This run uses the ASAP7 PDK with modified .lib files. The gates' delay, capacitance and power values were changed, so the results differ from those of the original ASAP7. The other PDK files (.lef, .gds, wire RC) are unchanged.

$ cat src/rtl/mem_wb_pipe_reg.sv
// MEM/WB pipeline register: decodes the register-write class of the
// instruction leaving MEM, aligns load data, selects the write-back value
// and destination, and stalls MEM while a load waits on data memory.
module mem_wb_pipe_reg (
   input  logic        clk,
   input  logic        rst_n,
   input  logic [31:0] MEM_Instr,
   input  logic [31:0] MEM_PC,
   input  logic [31:0] MEM_ALU_out,
   input  logic [31:0] MEM_DM_out,
   input  logic        MEM_valid,
   input  logic        MEM_DM_ready,
   input  logic        stall,
   input  logic        flush,
   output logic        MEM_stall_o,
   output logic [31:0] MEM_WB_Instr,
   output logic        MEM_WB_valid,
   output logic        MEM_WB_isW_rd_1,
   output logic        MEM_WB_isW_rt_1,
   output logic        MEM_WB_isW_31_rd_0,
   output logic        MEM_WB_isW_rt_2,
   output logic [4:0]  MEM_WB_dst,
   output logic [31:0] MEM_WB_wdata,
   output logic        MEM_WB_wen
);

   typedef enum logic {RUN = 1'b0, LDWAIT = 1'b1} state_t;

   localparam logic [5:0] OP_SPECIAL = 6'h00;
   localparam logic [5:0] OP_JAL     = 6'h03;
   localparam logic [5:0] OP_LB      = 6'h20;
   localparam logic [5:0] OP_LH      = 6'h21;
   localparam logic [5:0] OP_LW      = 6'h23;
   localparam logic [5:0] OP_LBU     = 6'h24;
   localparam logic [5:0] OP_LHU     = 6'h25;
   localparam logic [5:0] FN_JALR    = 6'h09;

   // Picks the addressed byte or halfword (little-endian) and extends it.
   // Halfword selection ignores addr[0]; words pass through untouched.
   function automatic logic [31:0] load_align(input logic [5:0]  op,
                                              input logic [1:0]  addr,
                                              input logic [31:0] word);
      logic [7:0]  byte_v;
      logic [15:0] half_v;
      logic [31:0] res;
      case (addr)
         2'd0:    byte_v = word[7:0];
         2'd1:    byte_v = word[15:8];
         2'd2:    byte_v = word[23:16];
         default: byte_v = word[31:24];
      endcase
      half_v = addr[1] ? word[31:16] : word[15:0];
      case (op)
         OP_LB:   res = {{24{byte_v[7]}}, byte_v};
         OP_LBU:  res = {24'd0, byte_v};
         OP_LH:   res = {{16{half_v[15]}}, half_v};
         OP_LHU:  res = {16'd0, half_v};
         default: res = word;
      endcase
      return res;
   endfunction

   logic [5:0] opcode;
   logic [5:0] funct;
   logic [4:0] rt;
   logic [4:0] rd;

   assign opcode = MEM_Instr[31:26];
   assign funct  = MEM_Instr[5:0];
   assign rt     = MEM_Instr[20:16];
   assign rd     = MEM_Instr[15:11];

   logic        w_rd_1, w_rt_1, w_31_rd_0, w_rt_2;
   logic        is_load;
   logic [4:0]  dst_c;
   logic [31:0] wdata_c;
   logic        wen_c;
   logic        ld_pending;

   // Write-class decode, destination and write-back data for the MEM instruction.
   always_comb begin
      w_rd_1    = 1'b0;
      w_rt_1    = 1'b0;
      w_31_rd_0 = 1'b0;
      w_rt_2    = 1'b0;
      dst_c     = 5'd0;
      if (MEM_Instr != 32'd0) begin
         if (opcode == OP_SPECIAL) begin
            if (funct == FN_JALR) begin
               w_31_rd_0 = 1'b1;
               dst_c     = rd;
            end else begin
               case (funct)
                  6'h08, 6'h0C, 6'h0D, 6'h11, 6'h13,
                  6'h18, 6'h19, 6'h1A, 6'h1B: w_rd_1 = 1'b0;
                  default: begin
                     w_rd_1 = 1'b1;
                     dst_c  = rd;
                  end
               endcase
            end
         end else if (opcode == OP_JAL) begin
            w_31_rd_0 = 1'b1;
            dst_c     = 5'd31;
         end else if (opcode[5:3] == 3'b001) begin
            w_rt_1 = 1'b1;
            dst_c  = rt;
         end else if (opcode == OP_LB || opcode == OP_LH || opcode == OP_LW ||
                      opcode == OP_LBU || opcode == OP_LHU) begin
            w_rt_2 = 1'b1;
            dst_c  = rt;
         end
      end
      is_load = w_rt_2;
      if (w_rt_2) begin
         wdata_c = load_align(opcode, MEM_ALU_out[1:0], MEM_DM_out);
      end else if (w_31_rd_0) begin
         wdata_c = MEM_PC + 32'd8;
      end else begin
         wdata_c = MEM_ALU_out;
      end
      wen_c      = MEM_valid & (w_rd_1 | w_rt_1 | w_31_rd_0 | w_rt_2) & (dst_c != 5'd0);
      ld_pending = MEM_valid & is_load & ~MEM_DM_ready;
   end

   // Freeze MEM and upstream while a load waits; never during flush or reset.
   assign MEM_stall_o = rst_n & ~flush & ld_pending;

   state_t state_q, state_d;

   // Load-wait FSM next state: flush aborts, stall holds.
   always_comb begin
      state_d = state_q;
      if (flush) begin
         state_d = RUN;
      end else if (!stall) begin
         case (state_q)
            RUN:     if (ld_pending) state_d = LDWAIT;
            LDWAIT:  if (!ld_pending) state_d = RUN;
            default: state_d = RUN;
         endcase
      end
   end

   // Load-wait FSM state register.
   always_ff @(posedge clk) begin
      if (!rst_n) state_q <= RUN;
      else        state_q <= state_d;
   end

   logic        valid_q,  valid_d;
   logic [31:0] instr_q,  instr_d;
   logic        rd_1_q,   rd_1_d;
   logic        rt_1_q,   rt_1_d;
   logic        l31_q,    l31_d;
   logic        rt_2_q,   rt_2_d;
   logic [4:0]  dst_q,    dst_d;
   logic [31:0] wdata_q,  wdata_d;
   logic        wen_q,    wen_d;

   // Pipeline register next value: flush bubble, stall hold, pending-load bubble, else capture.
   always_comb begin
      valid_d = valid_q;
      instr_d = instr_q;
      rd_1_d  = rd_1_q;
      rt_1_d  = rt_1_q;
      l31_d   = l31_q;
      rt_2_d  = rt_2_q;
      dst_d   = dst_q;
      wdata_d = wdata_q;
      wen_d   = wen_q;
      if (flush || (!stall && ld_pending)) begin
         valid_d = 1'b0;
         instr_d = 32'd0;
         rd_1_d  = 1'b0;
         rt_1_d  = 1'b0;
         l31_d   = 1'b0;
         rt_2_d  = 1'b0;
         dst_d   = 5'd0;
         wdata_d = 32'd0;
         wen_d   = 1'b0;
      end else if (!stall) begin
         valid_d = MEM_valid;
         instr_d = MEM_Instr;
         rd_1_d  = w_rd_1;
         rt_1_d  = w_rt_1;
         l31_d   = w_31_rd_0;
         rt_2_d  = w_rt_2;
         dst_d   = dst_c;
         wdata_d = wdata_c;
         wen_d   = wen_c;
      end
   end

   // MEM/WB register bank with synchronous clear.
   always_ff @(posedge clk) begin
      if (!rst_n) begin
         valid_q <= 1'b0;
         instr_q <= 32'd0;
         rd_1_q  <= 1'b0;
         rt_1_q  <= 1'b0;
         l31_q   <= 1'b0;
         rt_2_q  <= 1'b0;
         dst_q   <= 5'd0;
         wdata_q <= 32'd0;
         wen_q   <= 1'b0;
      end else begin
         valid_q <= valid_d;
         instr_q <= instr_d;
         rd_1_q  <= rd_1_d;
         rt_1_q  <= rt_1_d;
         l31_q   <= l31_d;
         rt_2_q  <= rt_2_d;
         dst_q   <= dst_d;
         wdata_q <= wdata_d;
         wen_q   <= wen_d;
      end
   end

   assign MEM_WB_valid       = valid_q;
   assign MEM_WB_Instr       = instr_q;
   assign MEM_WB_isW_rd_1    = rd_1_q;
   assign MEM_WB_isW_rt_1    = rt_1_q;
   assign MEM_WB_isW_31_rd_0 = l31_q;
   assign MEM_WB_isW_rt_2    = rt_2_q;
   assign MEM_WB_dst         = dst_q;
   assign MEM_WB_wdata       = wdata_q;
   assign MEM_WB_wen         = wen_q;

endmodule

$ cat config.mk
export PLATFORM = asap7
export DESIGN_NAME = mem_wb_pipe_reg
export DESIGN_NICKNAME = d
export VERILOG_FILES = /design/src/rtl/mem_wb_pipe_reg.sv
export SDC_FILE = /design/constraint.sdc
export NUM_CORES = 1
export LEC_CHECK = 0
export CAP_MARGIN = 10
export CORE_UTILIZATION = 45
export CORNER = TC
export CTS_CLUSTER_DIAMETER = 15
export DETAILED_ROUTE_END_ITERATION = 12
export DONT_BUFFER_PORTS = 1
export PLACE_DENSITY = 0.65
export REMOVE_ABC_BUFFERS = 1
export SLEW_MARGIN = 15
export SYNTH_ARGS = -nofsm -noshare
export SYNTH_HDL_FRONTEND = slang
export SYNTH_SLANG_ARGS = --single-unit
export TC_NLDM_LIB_FILES = /design/modified/asap7sc7p5t_AO_RVT_TT_nldm_211120.lib /design/modified/asap7sc7p5t_INVBUF_RVT_TT_nldm_220122.lib /design/modified/asap7sc7p5t_OA_RVT_TT_nldm_211120.lib /design/modified/asap7sc7p5t_SIMPLE_RVT_TT_nldm_211120.lib /design/modified/asap7sc7p5t_SEQ_RVT_TT_nldm_220123.lib
export TNS_END_PERCENT = 10
$ cat constraint.sdc
# times in ps, capacitances in fF
create_clock -name clk -period 400 [get_ports clk]
set_clock_uncertainty 15 [all_clocks]
set_input_delay 60 -clock clk [delete_from_list [all_inputs] [get_ports clk]]
set_output_delay 60 -clock clk [all_outputs]
set_load 1 [all_outputs]
$ cat asap7_excerpts/config.mk
# From asap7/config.mk (excerpt)
# A value set with ?= is a default, which the design's own settings replace.
export DONT_USE_CELLS          = *x1p*_ASAP7* *xp*_ASAP7*
export DONT_USE_CELLS          += SDF* ICG*
export MIN_ROUTING_LAYER       ?= M2
export MIN_CLK_ROUTING_LAYER   ?= M4
export MAX_ROUTING_LAYER       ?= M7
$ cat asap7_excerpts/tech.lef
# From asap7/lef/asap7_tech_1x_201209.lef (excerpt)
LAYER M2
  TYPE ROUTING ;
  DIRECTION HORIZONTAL ;
  WIDTH 0.018 ;
  PITCH 0.045 0.036 ;
END M2
LAYER M3
  TYPE ROUTING ;
  DIRECTION VERTICAL ;
  PITCH 0.036 ;
  WIDTH 0.018 ;
END M3
LAYER M4
  TYPE ROUTING ;
  DIRECTION HORIZONTAL ;
  PITCH 0.048 ;
  WIDTH 0.024 ;
END M4
LAYER M5
  TYPE ROUTING ;
  DIRECTION VERTICAL ;
  PITCH 0.048 ;
  WIDTH 0.024 ;
END M5
LAYER M6
  TYPE ROUTING ;
  DIRECTION HORIZONTAL ;
  PITCH 0.064 ;
  WIDTH 0.032 ;
END M6
LAYER M7
  TYPE ROUTING ;
  DIRECTION VERTICAL ;
  PITCH 0.064 ;
  WIDTH 0.032 ;
  TYPE ROUTING ;
  DIRECTION VERTICAL ;
END M7
# From asap7/lef/asap7sc7p5t_28_R_1x_220121a.lef (excerpt)
SITE asap7sc7p5t
  CLASS CORE ;
  SIZE 0.054 BY 0.270 ;
END asap7sc7p5t
$ cat asap7_excerpts/setRC.tcl
# From asap7/setRC.tcl (excerpt)
# Resistance in kohm and capacitance in fF, per um of wire. Final timing uses extracted values instead.
set_layer_rc -layer M2 -resistance 4.62311E-02 -capacitance 1.84542E-01
set_layer_rc -layer M3 -resistance 3.63251E-02 -capacitance 1.53955E-01
set_layer_rc -layer M4 -resistance 2.03083E-02 -capacitance 1.89434E-01
set_layer_rc -layer M5 -resistance 1.93005E-02 -capacitance 1.71593E-01
set_layer_rc -layer M6 -resistance 1.18619E-02 -capacitance 1.76146E-01
set_layer_rc -layer M7 -resistance 1.25311E-02 -capacitance 1.47030E-01
set_wire_rc -signal -resistance 3.23151E-02 -capacitance 1.73323E-01
set_wire_rc -clock -resistance 5.13971E-02 -capacitance 1.44549E-01
$ cat asap7_excerpts/modified/cells.lib
/* Modified .lib (not the original ASAP7 values) */
/* Excerpt of the modified library that the flow read. Cells: for some kinds of gate, the type with
   the most total area after synthesis of the first run. It also covers part of the worst setup path
   after layout of the first run. Some of that path's arcs have their delay table, with only the
   index points near the path's slews and loads. Of an arc's conditions, only those that set its
   delay on the path are kept. The other tables are samples, cut to their first index points. All
   files have the units and conditions of the first. Other cells, attributes and tables are omitted.
   */
/* /design/modified/asap7sc7p5t_AO_RVT_TT_nldm_211120.lib (modified) */
library (asap7sc7p5t_AO_RVT_TT_nldm_211120) {
  delay_model : table_lookup;
  capacitive_load_unit (1,ff);
  leakage_power_unit : "1pW";
  time_unit : "1ps";
  voltage_unit : "1V";
  input_threshold_pct_fall : 50;
  input_threshold_pct_rise : 50;
  nom_voltage : 0.7;
  output_threshold_pct_fall : 50;
  output_threshold_pct_rise : 50;
  slew_lower_threshold_pct_fall : 10;
  slew_lower_threshold_pct_rise : 10;
  slew_upper_threshold_pct_fall : 90;
  slew_upper_threshold_pct_rise : 90;
  lu_table_template (delay_template_7x7_x1) {
    variable_1 : input_net_transition;
    variable_2 : total_output_net_capacitance;
  }
  power_lut_template (power_template_7x7_x1) {
    variable_1 : input_transition_time;
    variable_2 : total_output_net_capacitance;
  }
  cell (AO221x1_ASAP7_75t_R) {
    area : 0.1458;
    leakage_power () {
      value : 199.64;
    }
    pin (Y) {
      direction : output;
      function : "(A1 * A2) + (B1 * B2) + (C)";
      timing () {
        related_pin : "A1";
        timing_sense : positive_unate;
        timing_type : combinational;
        cell_rise (delay_template_7x7_x1) {
          index_1 ("5, 10, 20");
          index_2 ("0.72, 1.44");
          values ( \
            "17.2936, 19.8638", \
            "18.2667, 20.8346", \
            "20.4705, 23.0443" \
          );
        }
      }
      internal_power () {
        related_pin : "C";
        when : "(!A1 * !A2 * !B1 * !B2)";
        rise_power (power_template_7x7_x1) {
          index_1 ("5, 10");
          index_2 ("0.72, 1.44");
          values ( \
            "0.0881317, 0.0916753", \
            "0.0860142, 0.0894058" \
          );
        }
      }
    }
    pin (A1) {
      direction : input;
      capacitance : 0.651236;
    }
    pin (A2) {
      direction : input;
      capacitance : 0.603896;
    }
    pin (B1) {
      direction : input;
      capacitance : 0.714614;
    }
    pin (B2) {
      direction : input;
      capacitance : 0.669237;
    }
    pin (C) {
      direction : input;
      capacitance : 0.664688;
    }
  }
}
/* /design/modified/asap7sc7p5t_INVBUF_RVT_TT_nldm_220122.lib (modified) */
library (asap7sc7p5t_INVBUF_RVT_TT_nldm_211120) {
  lu_table_template (delay_template_7x7_x1) {
    variable_1 : input_net_transition;
    variable_2 : total_output_net_capacitance;
  }
  cell (BUFx2_ASAP7_75t_R) {
    area : 0.0729;
    leakage_power () {
      value : 311.051;
    }
    pin (Y) {
      direction : output;
      function : "A";
    }
    pin (A) {
      direction : input;
      capacitance : 0.528936;
    }
  }
  cell (BUFx3_ASAP7_75t_R) {
    area : 0.08748;
    pin (Y) {
      direction : output;
      function : "A";
      timing () {
        related_pin : "A";
        timing_sense : positive_unate;
        timing_type : combinational;
        cell_rise (delay_template_7x7_x1) {
          index_1 ("20, 40");
          index_2 ("5.76, 11.52, 23.04, 46.08");
          values ( \
            "28.309, 36.4993, 52.6347, 84.7042", \
            "33.946, 42.2394, 58.3576, 90.274" \
          );
        }
      }
    }
    pin (A) {
      direction : input;
      capacitance : 0.623294;
    }
  }
  cell (INVx1_ASAP7_75t_R) {
    area : 0.04374;
    leakage_power () {
      value : 68.5528;
    }
    pin (Y) {
      direction : output;
      function : "!A";
      timing () {
        related_pin : "A";
        timing_sense : negative_unate;
        timing_type : combinational;
        cell_rise (delay_template_7x7_x1) {
          index_1 ("5, 10, 20");
          index_2 ("0.72, 1.44");
          values ( \
            "7.32158, 10.4317", \
            "9.22132, 12.3129", \
            "12.2888, 16.1847" \
          );
        }
      }
    }
    pin (A) {
      direction : input;
      capacitance : 0.750113;
    }
  }
}
/* /design/modified/asap7sc7p5t_OA_RVT_TT_nldm_211120.lib (modified) */
library (asap7sc7p5t_OA_RVT_TT_nldm_211120) {
  lu_table_template (delay_template_7x7_x1) {
    variable_1 : input_net_transition;
    variable_2 : total_output_net_capacitance;
  }
  power_lut_template (power_template_7x7_x1) {
    variable_1 : input_transition_time;
    variable_2 : total_output_net_capacitance;
  }
  cell (OA211x2_ASAP7_75t_R) {
    area : 0.11664;
    leakage_power () {
      value : 228.162;
    }
    pin (Y) {
      direction : output;
      function : "(A1 * B * C) + (A2 * B * C)";
      timing () {
        related_pin : "B";
        timing_sense : positive_unate;
        timing_type : combinational;
        when : "(A1 * !A2 * C)";
        cell_rise (delay_template_7x7_x1) {
          index_1 ("10, 20, 40");
          index_2 ("1.44, 2.88");
          values ( \
            "25.3436, 29.0714", \
            "27.4963, 31.2223", \
            "31.7477, 35.405" \
          );
        }
      }
      internal_power () {
        related_pin : "C";
        when : "(!A1 * A2 * B)";
        rise_power (power_template_7x7_x1) {
          index_1 ("5, 10");
          index_2 ("1.44, 2.88, 5.76");
          values ( \
            "0.116769, 0.120604, 0.125505", \
            "0.115546, 0.119468, 0.124705" \
          );
        }
      }
    }
    pin (A1) {
      direction : input;
      capacitance : 0.654043;
    }
    pin (A2) {
      direction : input;
      capacitance : 0.692657;
    }
    pin (B) {
      direction : input;
      capacitance : 0.527708;
    }
    pin (C) {
      direction : input;
      capacitance : 0.541968;
    }
  }
  cell (OAI21x1_ASAP7_75t_R) {
    area : 0.11664;
    pin (Y) {
      direction : output;
      function : "(!A1 * !A2) + (!B)";
      timing () {
        related_pin : "A2";
        timing_sense : negative_unate;
        timing_type : combinational;
        cell_rise (delay_template_7x7_x1) {
          index_1 ("20, 40");
          index_2 ("0.72, 1.44, 2.88");
          values ( \
            "12.7425, 15.4878, 20.5705", \
            "15.9938, 19.2707, 25.1175" \
          );
        }
      }
    }
    pin (A1) {
      direction : input;
      capacitance : 1.49062;
    }
    pin (A2) {
      direction : input;
      capacitance : 1.27635;
    }
    pin (B) {
      direction : input;
      capacitance : 1.67592;
    }
  }
}
/* /design/modified/asap7sc7p5t_SIMPLE_RVT_TT_nldm_211120.lib (modified) */
library (asap7sc7p5t_SIMPLE_RVT_TT_nldm_211120) {
  lu_table_template (delay_template_7x7_x1) {
    variable_1 : input_net_transition;
    variable_2 : total_output_net_capacitance;
  }
  cell (AND2x2_ASAP7_75t_R) {
    area : 0.08748;
    leakage_power () {
      value : 212.696;
    }
    pin (Y) {
      direction : output;
      function : "(A * B)";
      timing () {
        related_pin : "A";
        timing_sense : positive_unate;
        timing_type : combinational;
        cell_rise (delay_template_7x7_x1) {
          index_1 ("5, 10");
          index_2 ("1.44, 2.88, 5.76");
          values ( \
            "14.3238, 16.9651, 21.5541", \
            "15.2166, 17.85, 22.4566" \
          );
        }
      }
    }
    pin (A) {
      direction : input;
      capacitance : 0.565491;
    }
    pin (B) {
      direction : input;
      capacitance : 0.615797;
    }
  }
  cell (NAND2x1_ASAP7_75t_R) {
    area : 0.08748;
    leakage_power () {
      value : 143.24;
    }
    pin (Y) {
      direction : output;
      function : "(!A) + (!B)";
      timing () {
        related_pin : "A";
        timing_sense : negative_unate;
        timing_type : combinational;
        cell_rise (delay_template_7x7_x1) {
          index_1 ("5, 10");
          index_2 ("0.72, 1.44, 2.88");
          values ( \
            "10.6884, 13.7415, 19.6965", \
            "12.4553, 15.6086, 21.5437" \
          );
        }
      }
    }
    pin (A) {
      direction : input;
      capacitance : 1.03969;
    }
    pin (B) {
      direction : input;
      capacitance : 1.03985;
    }
  }
  cell (NOR2x1_ASAP7_75t_R) {
    area : 0.08748;
    leakage_power () {
      value : 186.283;
    }
    pin (Y) {
      direction : output;
      function : "(!A * !B)";
      timing () {
        related_pin : "A";
        timing_sense : negative_unate;
        timing_type : combinational;
        cell_rise (delay_template_7x7_x1) {
          index_1 ("5, 10, 20");
          index_2 ("0.72, 1.44");
          values ( \
            "11.0154, 14.3454", \
            "12.8, 16.1562", \
            "15.6334, 19.3681" \
          );
        }
      }
    }
    pin (A) {
      direction : input;
      capacitance : 1.04141;
    }
    pin (B) {
      direction : input;
      capacitance : 1.05787;
    }
  }
  cell (OR2x2_ASAP7_75t_R) {
    area : 0.08748;
    leakage_power () {
      value : 160.699;
    }
    pin (Y) {
      direction : output;
      function : "(A) + (B)";
    }
    pin (A) {
      direction : input;
      capacitance : 0.60806;
    }
    pin (B) {
      direction : input;
      capacitance : 0.624917;
    }
  }
  cell (OR4x2_ASAP7_75t_R) {
    area : 0.11664;
    pin (Y) {
      direction : output;
      function : "(A) + (B) + (C) + (D)";
      timing () {
        related_pin : "D";
        timing_sense : positive_unate;
        timing_type : combinational;
        cell_fall (delay_template_7x7_x1) {
          index_1 ("40, 80");
          index_2 ("2.88, 5.76, 11.52");
          values ( \
            "67.1434, 75.9483, 90.2536", \
            "73.9035, 82.8587, 97.1486" \
          );
        }
      }
    }
    pin (A) {
      direction : input;
      capacitance : 0.713102;
    }
    pin (B) {
      direction : input;
      capacitance : 0.661892;
    }
    pin (C) {
      direction : input;
      capacitance : 0.657989;
    }
    pin (D) {
      direction : input;
      capacitance : 0.678886;
    }
  }
  cell (XOR2x2_ASAP7_75t_R) {
    area : 0.16038;
    leakage_power () {
      value : 311.084;
    }
    pin (Y) {
      direction : output;
      function : "(A * !B) + (!A * B)";
      timing () {
        related_pin : "A";
        timing_sense : positive_unate;
        timing_type : combinational;
        when : "!B";
        cell_rise (delay_template_7x7_x1) {
          index_1 ("5, 10, 20");
          index_2 ("1.44, 2.88");
          values ( \
            "15.9022, 18.5991", \
            "16.7349, 19.43", \
            "18.279, 20.9615" \
          );
        }
      }
    }
    pin (A) {
      direction : input;
      capacitance : 1.15105;
    }
    pin (B) {
      direction : input;
      capacitance : 1.21504;
    }
  }
}
/* /design/modified/asap7sc7p5t_SEQ_RVT_TT_nldm_220123.lib (modified) */
library (asap7sc7p5t_SEQ_RVT_TT_nldm_220123) {
  lu_table_template (delay_template_7x7) {
    variable_1 : input_net_transition;
    variable_2 : total_output_net_capacitance;
  }
  power_lut_template (passive_power_template_7x1) {
    variable_1 : input_transition_time;
  }
  cell (DFFHQNx1_ASAP7_75t_R) {
    area : 0.2916;
    leakage_power () {
      value : 271.09;
    }
    pin (QN) {
      direction : output;
      function : "IQN";
      timing () {
        related_pin : "CLK";
        timing_sense : non_unate;
        timing_type : rising_edge;
        cell_rise (delay_template_7x7) {
          index_1 ("5, 10");
          index_2 ("0.72, 1.44, 2.88");
          values ( \
            "36.1019, 39.854, 45.9651", \
            "37.4307, 41.1871, 47.2994" \
          );
        }
      }
    }
    pin (CLK) {
      direction : input;
      capacitance : 0.52221;
      internal_power () {
        when : "(!D * !QN)";
        fall_power (passive_power_template_7x1) {
          index_1 ("5, 10, 20");
          values ( \
            "0.487761, 0.484844, 0.47983" \
          );
        }
      }
    }
    pin (D) {
      direction : input;
      capacitance : 0.614704;
    }
    ff (IQN,IQNN) {
      clocked_on : "CLK";
      next_state : "!D";
    }
  }
}
Results with the modified .lib:
# The excerpt's cells in the synthesized netlist of the first run
# synth_cell_usage
lib_cell	n	area_um2
DFFHQNx1	75	21.870
OA211x2	52	6.065
AO221x1	34	4.957
INVx1	91	3.980
OR2x2	39	3.412
AND2x2	36	3.149
XOR2x2	18	2.887
BUFx2	34	2.479
NAND2x1	24	2.100
NOR2x1	11	0.962
OAI21x1	4	0.467
OR4x2	2	0.233
other types (23)	204	22.001
total	624	74.562

# Cell delays on the worst setup path of the routed design of the first run
# With extracted wires. A load is pins plus wire; the timer also models wire resistance, so a delay can differ from the table's value at that load.
# layout_path_start
path_type	input-to-reg
port_arrival_ps	60.0
# layout_arcs
lib_cell	pins	edge_in_out	input_wire_delay_ps	input_slew_ps	fanout	load_cap_fF	cell_delay_ps
OR3x1	C->Y	fall->fall	0.1	0.4	4	4.59	50.1
OR4x2	D->Y	fall->fall	0.9	47.2	4	3.78	71.0
OAI21x1	A2->Y	fall->rise	0.3	31.4	2	1.61	18.3
BUFx3	A->Y	rise->rise	0.2	23.9	21	21.10	45.8
OR2x2	B->Y	rise->rise	6.1	78.5	1	0.57	40.1
OA211x2	B->Y	rise->rise	0.0	11.8	1	0.81	24.1
OA21x2	A2->Y	rise->rise	0.0	11.4	1	0.67	18.4
# layout_capture
arrival_ps	335.4
t_required_ps	442.1
setup_slack_ps	106.7

Results with the modified .lib:
==> impl_results.md, run 1 <==
* Outcome: finished, final reports clean
* Final Non-Filler Cells at between 700 and 800
* First-pass GRT wire length at approximately 3.1 mm
* Largest net degree at the start of global routing at 64
* Routed WL at around 2.1 mm
* Final critical-path required period at about 290 ps
* Most frequent cells in the layout: 90 x INVx1, 75 x DFFHQNx1, 58 x OA21x2, 52 x OA211x2, 39 x OR2x2
* Nets at 766
* Max Cap Viol at 0
* Post-DP HPWL at approximately 1.6 mm
* Critical setup path kind: in -> reg
* CP max FO at 21
* 1st-iter DRT viols at 127
* Synth cell types at 35
* H-tree level count at 3
* CTS root buf: BUFx4
* Longest Clk Path Bufs at 2
* TritonCTS Sinks at between 70 and 80
* VDD IR-drop max at 1810 uV
* Pwr dens at around 5400 nW/um^2
* Core Box Area at 162 sq um
* Lkg Pwr at 95.7 nW
* Clk slew on worst S/H paths at about 28 ps
* WP data required at 442 ps
* I/O Pins at between 200 and 250
* Crit path DAT at around 340 ps
* Wire length on M3 at ~900 um
* Final WS setup at 107 ps
* DR pass1 iterations at 4
* Avg Inst Size Synth at 0.119 sq um
* Fin Setup TNS at 0 ps
* Total gr overflow at 0
* Ys flop type: DFFHQNx1
* Vias at roughly 6000
* Simple-gate area share of the yosys netlist at 0.220
* DR vias/cell at between 8 and 9
* Async S/R FF share, synth at 0
* Synthesis-stage register bit count at between 70 and 80
* CP startpoint kind: primary input
* I/O Buffers at 0
* FMAX at 3410 MHz
* Yosys top cell by area: DFFHQNx1
* Measured slew at the worst slew-check pin at approximately 110 ps
* WL/cell at 2.86 um
* DRT antenna net count at 0
* M4 wire len at between 300 and 400 um
* Tcrit/Tclk final at 0.733
* # rows at 47
* Xor-xnor portion of the synthesized cell area at 0.0516
* Slew margin rel. at 0.641
* Vias in the first global route at between 5000 and 6000
* Overall power at between 0.0004 and 0.0005 W
* Wire length on M2 at around 730 um
* Synthesized cell area at roughly 75 sq um
* Total track usage at 0.111
* Post-synthesis sequential area ratio at 0.293
* Final RePlAce weighted congestion at approximately 0.60
* Hold Crit Class: in -> reg
* Die height at between 10 and 15 um
* Max-slew violations at 0
* Pre-CTS WS at roughly 37 ps
* Starting density of the core at 0.459
* Area contributors post-synth: DFFHQNx1 29%, OA211x2 8.1%, OA21x2 7.9%, AO221x1 6.6%, INVx1 5.3%
* Share of the synthesized area in the top cell type at 0.293
* # DRC at 0
* Clk Latency, worst-skew pair at between 60 and 70 ps
* # resized after CTS at 0
* Area share of fa/ha/maj cells after synthesis at 0
* CTS Buf Count at 9
* Final hold violations at 0
* Most common cell after layout, fill and taps aside: INVx1
* Area Overhead vs Synth at 4.56%
* Die W at roughly 15 um
* CTS tree: done
* Unrepaired setup endpoints after global routing: no
* Worst setup EP type: flop
* Main combinational cell family by area after synthesis: compound AO/OA/AOI/OAI gates
* Mapped Cells at about 620
* Ratio of cells with drive above 1 in the final layout at 0.428
* Setup violations, final at 0
* Yosys Warn Count at 1
* N_diodes at 0
* Post-synthesis compound-gate area fraction at 0.330
* Die area at ~220 sq um
* Placed Cells at 683
registers in the layout (all words and copies together), names as in the netlist:
| name | flops |
|---|---|
| MEM_WB_Instr | 32 |
| MEM_WB_wdata | 32 |
| MEM_WB_dst | 5 |
| MEM_WB_isW_31_rd_0 | 1 |
| MEM_WB_isW_rd_1 | 1 |
| MEM_WB_isW_rt_1 | 1 |
| MEM_WB_isW_rt_2 | 1 |
| MEM_WB_valid | 1 |
| MEM_WB_wen | 1 |
per-layer routing:
metal,up-vias,global-route usage,share of wire
M1,2237,-,-
M2,3123,0.221,0.35
M3,497,0.203,0.44
M4,123,0.0700,0.15
M5,2,0.0519,0.068
M6,0,0,0
M7,-,0,0
cell families (layout without fill, tap and decap cells):
| kind of cell | after synthesis | in the layout |
|---|---|---|
| xor+xnor | 24 | 24 |
| compound gates | 212 | 212 |
| flops | 75 | 75 |
| buf+inv | 134 | 146 |
| simple gates | 179 | 179 |
cells in the mapped netlist (16+ instances only):
| master | n |
|---|---|
| INVx1 | 91 |
| AO221x1 | 34 |
| NAND2x1 | 24 |
| AO21x1 | 37 |
| AND3x1 | 25 |
| XOR2x2 | 18 |
| AND4x1 | 16 |
| BUFx2 | 34 |
| OR2x2 | 39 |
| AND2x2 | 36 |
| OA21x2 | 58 |
| DFFHQNx1 | 75 |
| OA211x2 | 52 |
power by group:
part | total [W] | internal (W) | leakage, nW | switching [W]
logic | 0.0000811 | 0.0000360 | 72.5 | 0.0000451
clock network | 0.000140 | 0.0000546 | 3.52 | 0.0000858
registers | 0.000199 | 0.000196 | 19.7 | 0.00000305
what timing repair did:
item	4_1_cts	5_1_grt
setup buffers	0	0
hold buffers	31	1
endpoints found under the hold margin	32	1
per-stage QoR:
stage	util	instance area, sq um	hold WS, ps
after detailed placement	0.457	74.2	30.7
final	0.480	78.0	2.73
after CTS	0.480	77.9	1.30
after floorplan	-	70.7	28.6
after global routing	0.480	78.0	0.556
after global placement	0.457	74.2	30.4
final timing paths:
check                           cells past startpoint  slack (ps)             start                to
worst max register to register                      4         264  MEM_WB_wdata[31]  MEM_WB_wdata[31]
worst min register to register                      1          30   MEM_WB_wdata[4]   MEM_WB_wdata[4]
worst max-delay path                                7         107      MEM_Instr[5]  MEM_WB_wdata[24]
worst min-delay path                                2           3             stall     MEM_WB_dst[0]
final cells by class:
type	count	area (sq um)
timing repair buffer	40	3.03
clock inverter	4	0.306
inverter	91	3.99
clock buffer	11	1.15
fill	849	84.4
sequential	75	21.9
tap	94	2.74
multi-input combinational	415	44.9
worst max-delay path, cell delays in order:
cell,delay [ps]
OR3x1,50
OR4x2,71
OAI21x1,18
BUFx3,46
OR2x2,40
OA211x2,24
OA21x2,18
No activity file was read; power rests on OpenSTA's default activity.
==> run 2, diff against run 1 <==
--- a/config.mk
+++ b/config.mk
@@ -11,7 +11,7 @@
 export CTS_CLUSTER_DIAMETER = 15
 export DETAILED_ROUTE_END_ITERATION = 12
 export DONT_BUFFER_PORTS = 1
-export PLACE_DENSITY = 0.65
+export PLACE_DENSITY = 0.67
 export REMOVE_ABC_BUFFERS = 1
 export SLEW_MARGIN = 15
 export SYNTH_ARGS = -nofsm -noshare
==> constraint.sdc (replaced) <==
# times in ps, capacitances in fF
create_clock -name clk -period 260 [get_ports clk]
set_clock_uncertainty 15 [all_clocks]
set_input_delay 39 -clock clk [delete_from_list [all_inputs] [get_ports clk]]
set_output_delay 39 -clock clk [all_outputs]
set_load 1 [all_outputs]
Results with the modified .lib:
==> run 2 against run 1 <==
Effect of this change:
- the run now ends with negative setup slack unresolved
- clock power is 52% higher
- total power is 65% higher
- hold slack better by 2.1 ps
- first-iteration DRC count is 44% higher
- sequential cell count stayed put
==> impl_results.md, run 2 (same netlist as run 1, synthesis figures left out) <==
* Longest Clk Path Bufs at 2 (unchanged)
* Measured slew at the worst slew-check pin at 221 ps (was 115 ps)
* CTS root buf: BUFx4 (unchanged)
* Hold Crit Class: in -> reg (unchanged)
* I/O Buffers at 0 (unchanged)
* I/O Pins at 210 (unchanged)
* WP data required at 311 ps (was 442 ps)
* Unrepaired setup endpoints after global routing: no (unchanged)
* Vias at 6853 (was 5982)
* Routed WL at 2.30 mm (was 2.09 mm)
* # DRC at 0 (unchanged)
* Most common cell after layout, fill and taps aside: BUFx2 (was INVx1)
* Outcome: complete, but fails checks (was finished, final reports clean)
* WL/cell at 2.58 um (was 2.86 um)
* Total gr overflow at 0 (unchanged)
* Tcrit/Tclk final at 1.00
* Setup violations, final at 3 (was 0)
* Post-DP HPWL at 1.64 mm (was 1.58 mm)
* Max-slew violations at 0 (unchanged)
* Slew margin rel. at 0.311 (was 0.641)
* DR pass1 iterations at 4 (unchanged)
* N_diodes at 0 (unchanged)
* Die height at 14.9 um (unchanged)
* CTS Buf Count at 9 (unchanged)
* Worst setup EP type: flop (unchanged)
* Clk slew on worst S/H paths at 27 ps (was 28 ps)
* Utilization after layout at 0.558 (was 0.480)
* Crit path DAT at 312 ps (was 335 ps)
* CTS tree: done (unchanged)
* VDD IR-drop max at 2780 uV (was 1810 uV)
* Pwr dens at 7660 nW/um^2 (was 5400 nW/um^2)
* Critical setup path kind: in -> reg (unchanged)
* Fillers at 826 (was 849)
* Total track usage at 0.123 (was 0.111)
* Starting density of the core at 0.459 (unchanged)
* # rows at 47 (unchanged)
* DRT antenna net count at 0 (unchanged)
* CP startpoint kind: primary input (unchanged)
* Final RePlAce weighted congestion at 0.607 (was 0.599)
* Pre-CTS WS at -51.4 ps (was 36.8 ps)
* Final critical-path required period at roughly 260 ps
* Post-CTS Setup Repair Bufs at 0 (unchanged)
* Die W at 14.9 um (unchanged)
* FMAX at between 3000 and 4000 MHz
* Final Non-Filler Cells at 889 (was 730)
* Area Overhead vs Synth at 21.6% (was 4.56%)
* Core Box Area at 162 sq um (unchanged)
* Max Cap Viol at 0 (unchanged)
* Overall power at 0.000694 W (was 0.000421 W)
* 1st-iter DRT viols at 183 (was 127)
* Final hold violations at 0 (unchanged)
* H-tree level count at 3 (unchanged)
* Fin Setup TNS at -2.06 ps (was 0 ps)
* Largest net degree at the start of global routing at 47 (was 64)
* Final WS setup at -0.936 ps (was 107 ps)
* First-pass GRT wire length at 3.42 mm (was 3.05 mm)
* Lkg Pwr at 135 nW (was 95.7 nW)
* Die area at 221 sq um (unchanged)
* Vias in the first global route at 6352 (was 5506)
* Clk Latency, worst-skew pair at 68 ps (about the same)
* DR vias/cell at 7.71 (was 8.19)
* TritonCTS Sinks at 75 (unchanged)
* Ratio of cells with drive above 1 in the final layout at 0.543 (was 0.428)
* Nets at 924 (was 766)
* Most frequent cells in the layout: 163 x BUFx2, 90 x INVx1, 75 x DFFHQNx1, 58 x OA21x2, 52 x OA211x2 (was 90 x INVx1, 75 x DFFHQNx1, 58 x OA21x2, 52 x OA211x2, 39 x OR2x2)
* Failing checks: negative setup slack
* CP max FO at 14 (was 21)
* Placed Cells at 712 (was 683)
run 2: cell type report:
class / instances / area (sq um) / area share
Timing Repair Buffer: 198 / 15.7 / 0.173
Sequential cell: 75 / 21.9 / 0.241
Tap cell: 94 / 2.74 / 0.0302
Clock buffer: 11 / 1.06 / 0.0117
Clock inverter: 5 / 0.350 / 0.00386
Inverter: 91 / 3.99 / 0.0441
Multi-Input combinational cell: 415 / 45.0 / 0.496
run 2: critical path, cell delays in order:
cell and delay [ps]:
OR4x2 57, OR3x1 49, BUFx6f 29, OA21x2 36, BUFx6f 32, OA21x2 25
OA21x2 20, BUFx2 19
run 2: worst paths after layout:
path	from	endpoint	slack (ps)	cells after the start
max reg2reg	MEM_WB_wdata[31]	MEM_WB_wdata[31]	91	6
max	MEM_Instr[31]	MEM_WB_wdata[15]	-0.9	8
min reg2reg	MEM_WB_wdata[4]	MEM_WB_wdata[4]	48	2
min	MEM_Instr[14]	MEM_WB_dst[3]	5	3
run 2: metrics by stage:
stage / hold WS, ps / instance area [sq um]
floorplan: 24.8 / 70.7
global placement: 30.0 / 77.4
detailed placement: 30.5 / 77.4
CTS: -13.0 / 89.5
global route: -0.431 / 90.7
finish: 4.83 / 90.7
run 2: where the power goes:
group | internal [W] | switching, W
registers | 0.000302 | 0.00000477
logic | 0.0000870 | 0.0000878
clock network | 0.0000778 | 0.000135
run 2: metal layers:
metal,vias up,global-route usage,wire [um]
M7,-,0,0
M6,0,0,1
M5,4,0.0528,144
M4,130,0.0677,358
M3,636,0.233,1030
M2,3530,0.249,765
M1,2553,-,-
run 2: timing repair:
action / in CTS / in global routing
hold endpoints to repair: 74 / 9
endpoints found under the setup margin: 0 / 1
hold buffers: 146 / 15
gates resized for setup: 0 / 1
==> run 3, diff against run 2 <==
--- a/config.mk
+++ b/config.mk
@@ -11,7 +11,7 @@
 export CTS_CLUSTER_DIAMETER = 15
 export DETAILED_ROUTE_END_ITERATION = 12
 export DONT_BUFFER_PORTS = 1
-export PLACE_DENSITY = 0.67
+export PLACE_DENSITY = 0.65
 export REMOVE_ABC_BUFFERS = 1
 export SLEW_MARGIN = 15
 export SYNTH_ARGS = -nofsm -noshare
==> constraint.sdc (replaced) <==
# times in ps, capacitances in fF
create_clock -name clk -period 258 [get_ports clk]
set_clock_uncertainty 15 [all_clocks]
set_input_delay 38.7 -clock clk [delete_from_list [all_inputs] [get_ports clk]]
set_output_delay 38.7 -clock clk [all_outputs]
set_load 1 [all_outputs]
Results with the modified .lib:
==> run 3 against run 2 <==
Effect of this change:
- via count decreased by 0.31%
- non-clock buffer count decreased by 6
- critical endpoint is now MEM_WB_wdata[18]
- the run now ends clean
- highest routed layer is now M5
- sequential cell count unchanged
- total power increased by 2.3%
- clock power increased by 8%
- utilization decreased by 0.30 points
==> impl_results.md, run 3 (same netlist as run 1, synthesis figures left out) <==
* CTS root buf: BUFx4 (unchanged)
* DR vias/cell at 7.74 (was 7.71)
* I/O Pins at 210 (unchanged)
* N_diodes at 0 (unchanged)
* DR pass1 iterations at 4 (unchanged)
* Pre-CTS WS at -49.8 ps (was -51.4 ps)
* Final Non-Filler Cells at 883 (was 889)
* CTS tree: done (unchanged)
* FMAX at between 3000 and 4000 MHz
* Gate power share at 0.243 (was 0.252)
* Pwr dens at 7870 nW/um^2 (was 7660 nW/um^2)
* Slew margin rel. at 0.277 (was 0.311)
* H-tree level count at 3 (unchanged)
* Total gr overflow at 0 (unchanged)
* Outcome: finished, final reports clean (was complete, but fails checks)
* Most frequent cells in the layout: 154 x BUFx2, 90 x INVx1, 75 x DFFHQNx1, 58 x OA21x2, 52 x OA211x2 (was 163 x BUFx2, 90 x INVx1, 75 x DFFHQNx1, 58 x OA21x2, 52 x OA211x2)
* First-pass GRT wire length at 3.36 mm (was 3.42 mm)
* # DRC at 0 (unchanged)
* Die area at 221 sq um (unchanged)
* Longest Clk Path Bufs at 2 (unchanged)
* Post-DP HPWL at 1.63 mm (was 1.64 mm)
* WP data required at 301 ps (was 311 ps)
* 1st-iter DRT viols at 162 (was 183)
* WL/cell at 2.55 um (was 2.58 um)
* Final RePlAce weighted congestion at 0.605 (was 0.607)
* Lkg Pwr at 135 nW (about the same)
* Sequential Power Share at 0.435 (was 0.441)
* P_sw at 0.000226 W (was 0.000228 W)
* Vias at 6832 (was 6853)
* I/O Buffers at 0 (unchanged)
* Setup violations, final at 0 (was 3)
* Max Cap Viol at 0 (unchanged)
* Final critical-path required period at ~260 ps
* Cell Int Power at 0.000484 W (was 0.000466 W)
* Sw Ratio at 0.318 (was 0.328)
* Fin area at 90.2 sq um (was 90.7 sq um)
* Final WS setup at 1.22 ps (was -0.936 ps)
* Fillers at 894 (was 826)
* WHS at 4.39 ps (was 4.83 ps)
* Max incr delay on CP at 53 ps (was 57 ps)
* Critical setup path kind: in -> reg (unchanged)
* Die W at 14.9 um (unchanged)
* Vias in the first global route at 6416 (was 6352)
* CP startpoint kind: primary input (unchanged)
* DRT antenna net count at 0 (unchanged)
* Crit path DAT at 300 ps (was 312 ps)
* Final hold violations at 0 (unchanged)
* Total track usage at 0.120 (was 0.123)
* Clk pwr share at 0.323 (was 0.307)
* TritonCTS Sinks at 75 (unchanged)
* Tcrit/Tclk final at 0.995
* Measured slew at the worst slew-check pin at 231 ps (was 221 ps)
* Worst-path cell chain: OR4x2 -> BUFx3 -> OR2x4 -> OAI21x1 -> BUFx6f -> BUFx3 -> OAI21x1 -> BUFx2 -> AOI21x1 -> OA21x2 (was OR4x2 -> OR3x1 -> BUFx6f -> OA21x2 -> BUFx6f -> OA21x2 -> OA21x2 -> BUFx2)
* CTS Buf Count at 9 (unchanged)
* Unrepaired setup endpoints after global routing: no (unchanged)
* VDD IR-drop max at 2490 uV (was 2780 uV)
* Nets at 918 (was 924)
* CP max-delay cell: OR4x2 (unchanged)
* Routed WL at 2.25 mm (was 2.30 mm)
* Ratio of cells with drive above 1 in the final layout at 0.539 (was 0.543)
* Clk slew on worst S/H paths at 27 ps (about the same)
* Placed Area at 77.5 sq um (was 77.4 sq um)
* Hold Crit Class: in -> reg (unchanged)
* Starting density of the core at 0.459 (unchanged)
* # rows at 47 (unchanged)
* Worst setup EP type: flop (unchanged)
* # resized after CTS at 0 (unchanged)
* Largest net degree at the start of global routing at 47 (unchanged)
* Placed Cells at 714 (was 712)
* Max-slew violations at 0 (unchanged)
* Most common cell after layout, fill and taps aside: BUFx2 (unchanged)
* Die height at 14.9 um (unchanged)
* Core Box Area at 162 sq um (unchanged)
* CP max FO at 19 (was 14)
* Clk Latency, worst-skew pair at 68 ps (about the same)
* Area Overhead vs Synth at 21.0% (was 21.6%)
==> run 3: repair_timing <==
| action | CTS | global route |
|---|---|---|
| endpoints found under the hold margin | 74 | 6 |
| hold buffers | 146 | 7 |
| setup endpoints to repair | 0 | 0 |
| setup buffers | 0 | 0 |
==> run 3: critical path, delay by kind of cell <==
family / cells / cell delay [ps]
AND/OR/NAND/NOR: 2 / 94
AO/OA/AOI/OAI: 4 / 50
buffers and inverters: 4 / 110
==> run 3: per-layer routing <==
| layer | track usage | vias up | routed length [um] |
|---|---|---|---|
| M1 | - | 2542 | - |
| M2 | 0.239 | 3549 | 745 |
| M3 | 0.229 | 612 | 1010 |
| M4 | 0.0721 | 129 | 358 |
| M5 | 0.0484 | 0 | 135 |
| M6 | 0 | 0 | 0 |
| M7 | 0 | - | 0 |
==> run 3: power by group through the flow <==
stage                     clock network [W]  registers [W]  logic [W]
after floorplan                           0       0.000321   0.000101
after detailed placement                  0       0.000321   0.000122
after global routing               0.000243       0.000309   0.000180
after global placement                    0       0.000321   0.000121
final                              0.000229       0.000309   0.000172
after CTS                          0.000232       0.000309   0.000169
==> run 3: layout make-up <==
type,count,area [sq um],area share
Clock buffer,13,1.34,0.0149
Multi-Input combinational cell,415,44.9,0.497
Clock inverter,3,0.248,0.00275
Inverter,91,3.99,0.0443
Sequential cell,75,21.9,0.242
Timing Repair Buffer,192,15.1,0.168
Tap cell,94,2.74,0.0304
==> run 3: final timing paths <==
path	start	cells past startpoint	to	slack, ps
setup / recovery	MEM_Instr[31]	10	MEM_WB_wdata[18]	1
hold / removal	MEM_ALU_out[1]	4	MEM_WB_wdata[1]	4
setup reg to reg	MEM_WB_wdata[31]	6	MEM_WB_wdata[31]	87
hold reg to reg	MEM_WB_wdata[4]	2	MEM_WB_wdata[4]	47
==> run 3: stage by stage <==
stage / utilization / power (W) / TNS (ps)
3_5_place_dp: 0.477 / 0.000443 / -1663
5_1_grt: 0.555 / 0.000732 / 0
4_1_cts: 0.552 / 0.000709 / 0
2_1_floorplan: - / 0.000421 / -12298
6_report: 0.555 / 0.000710 / 0
3_3_place_gp: 0.477 / 0.000442 / -1619
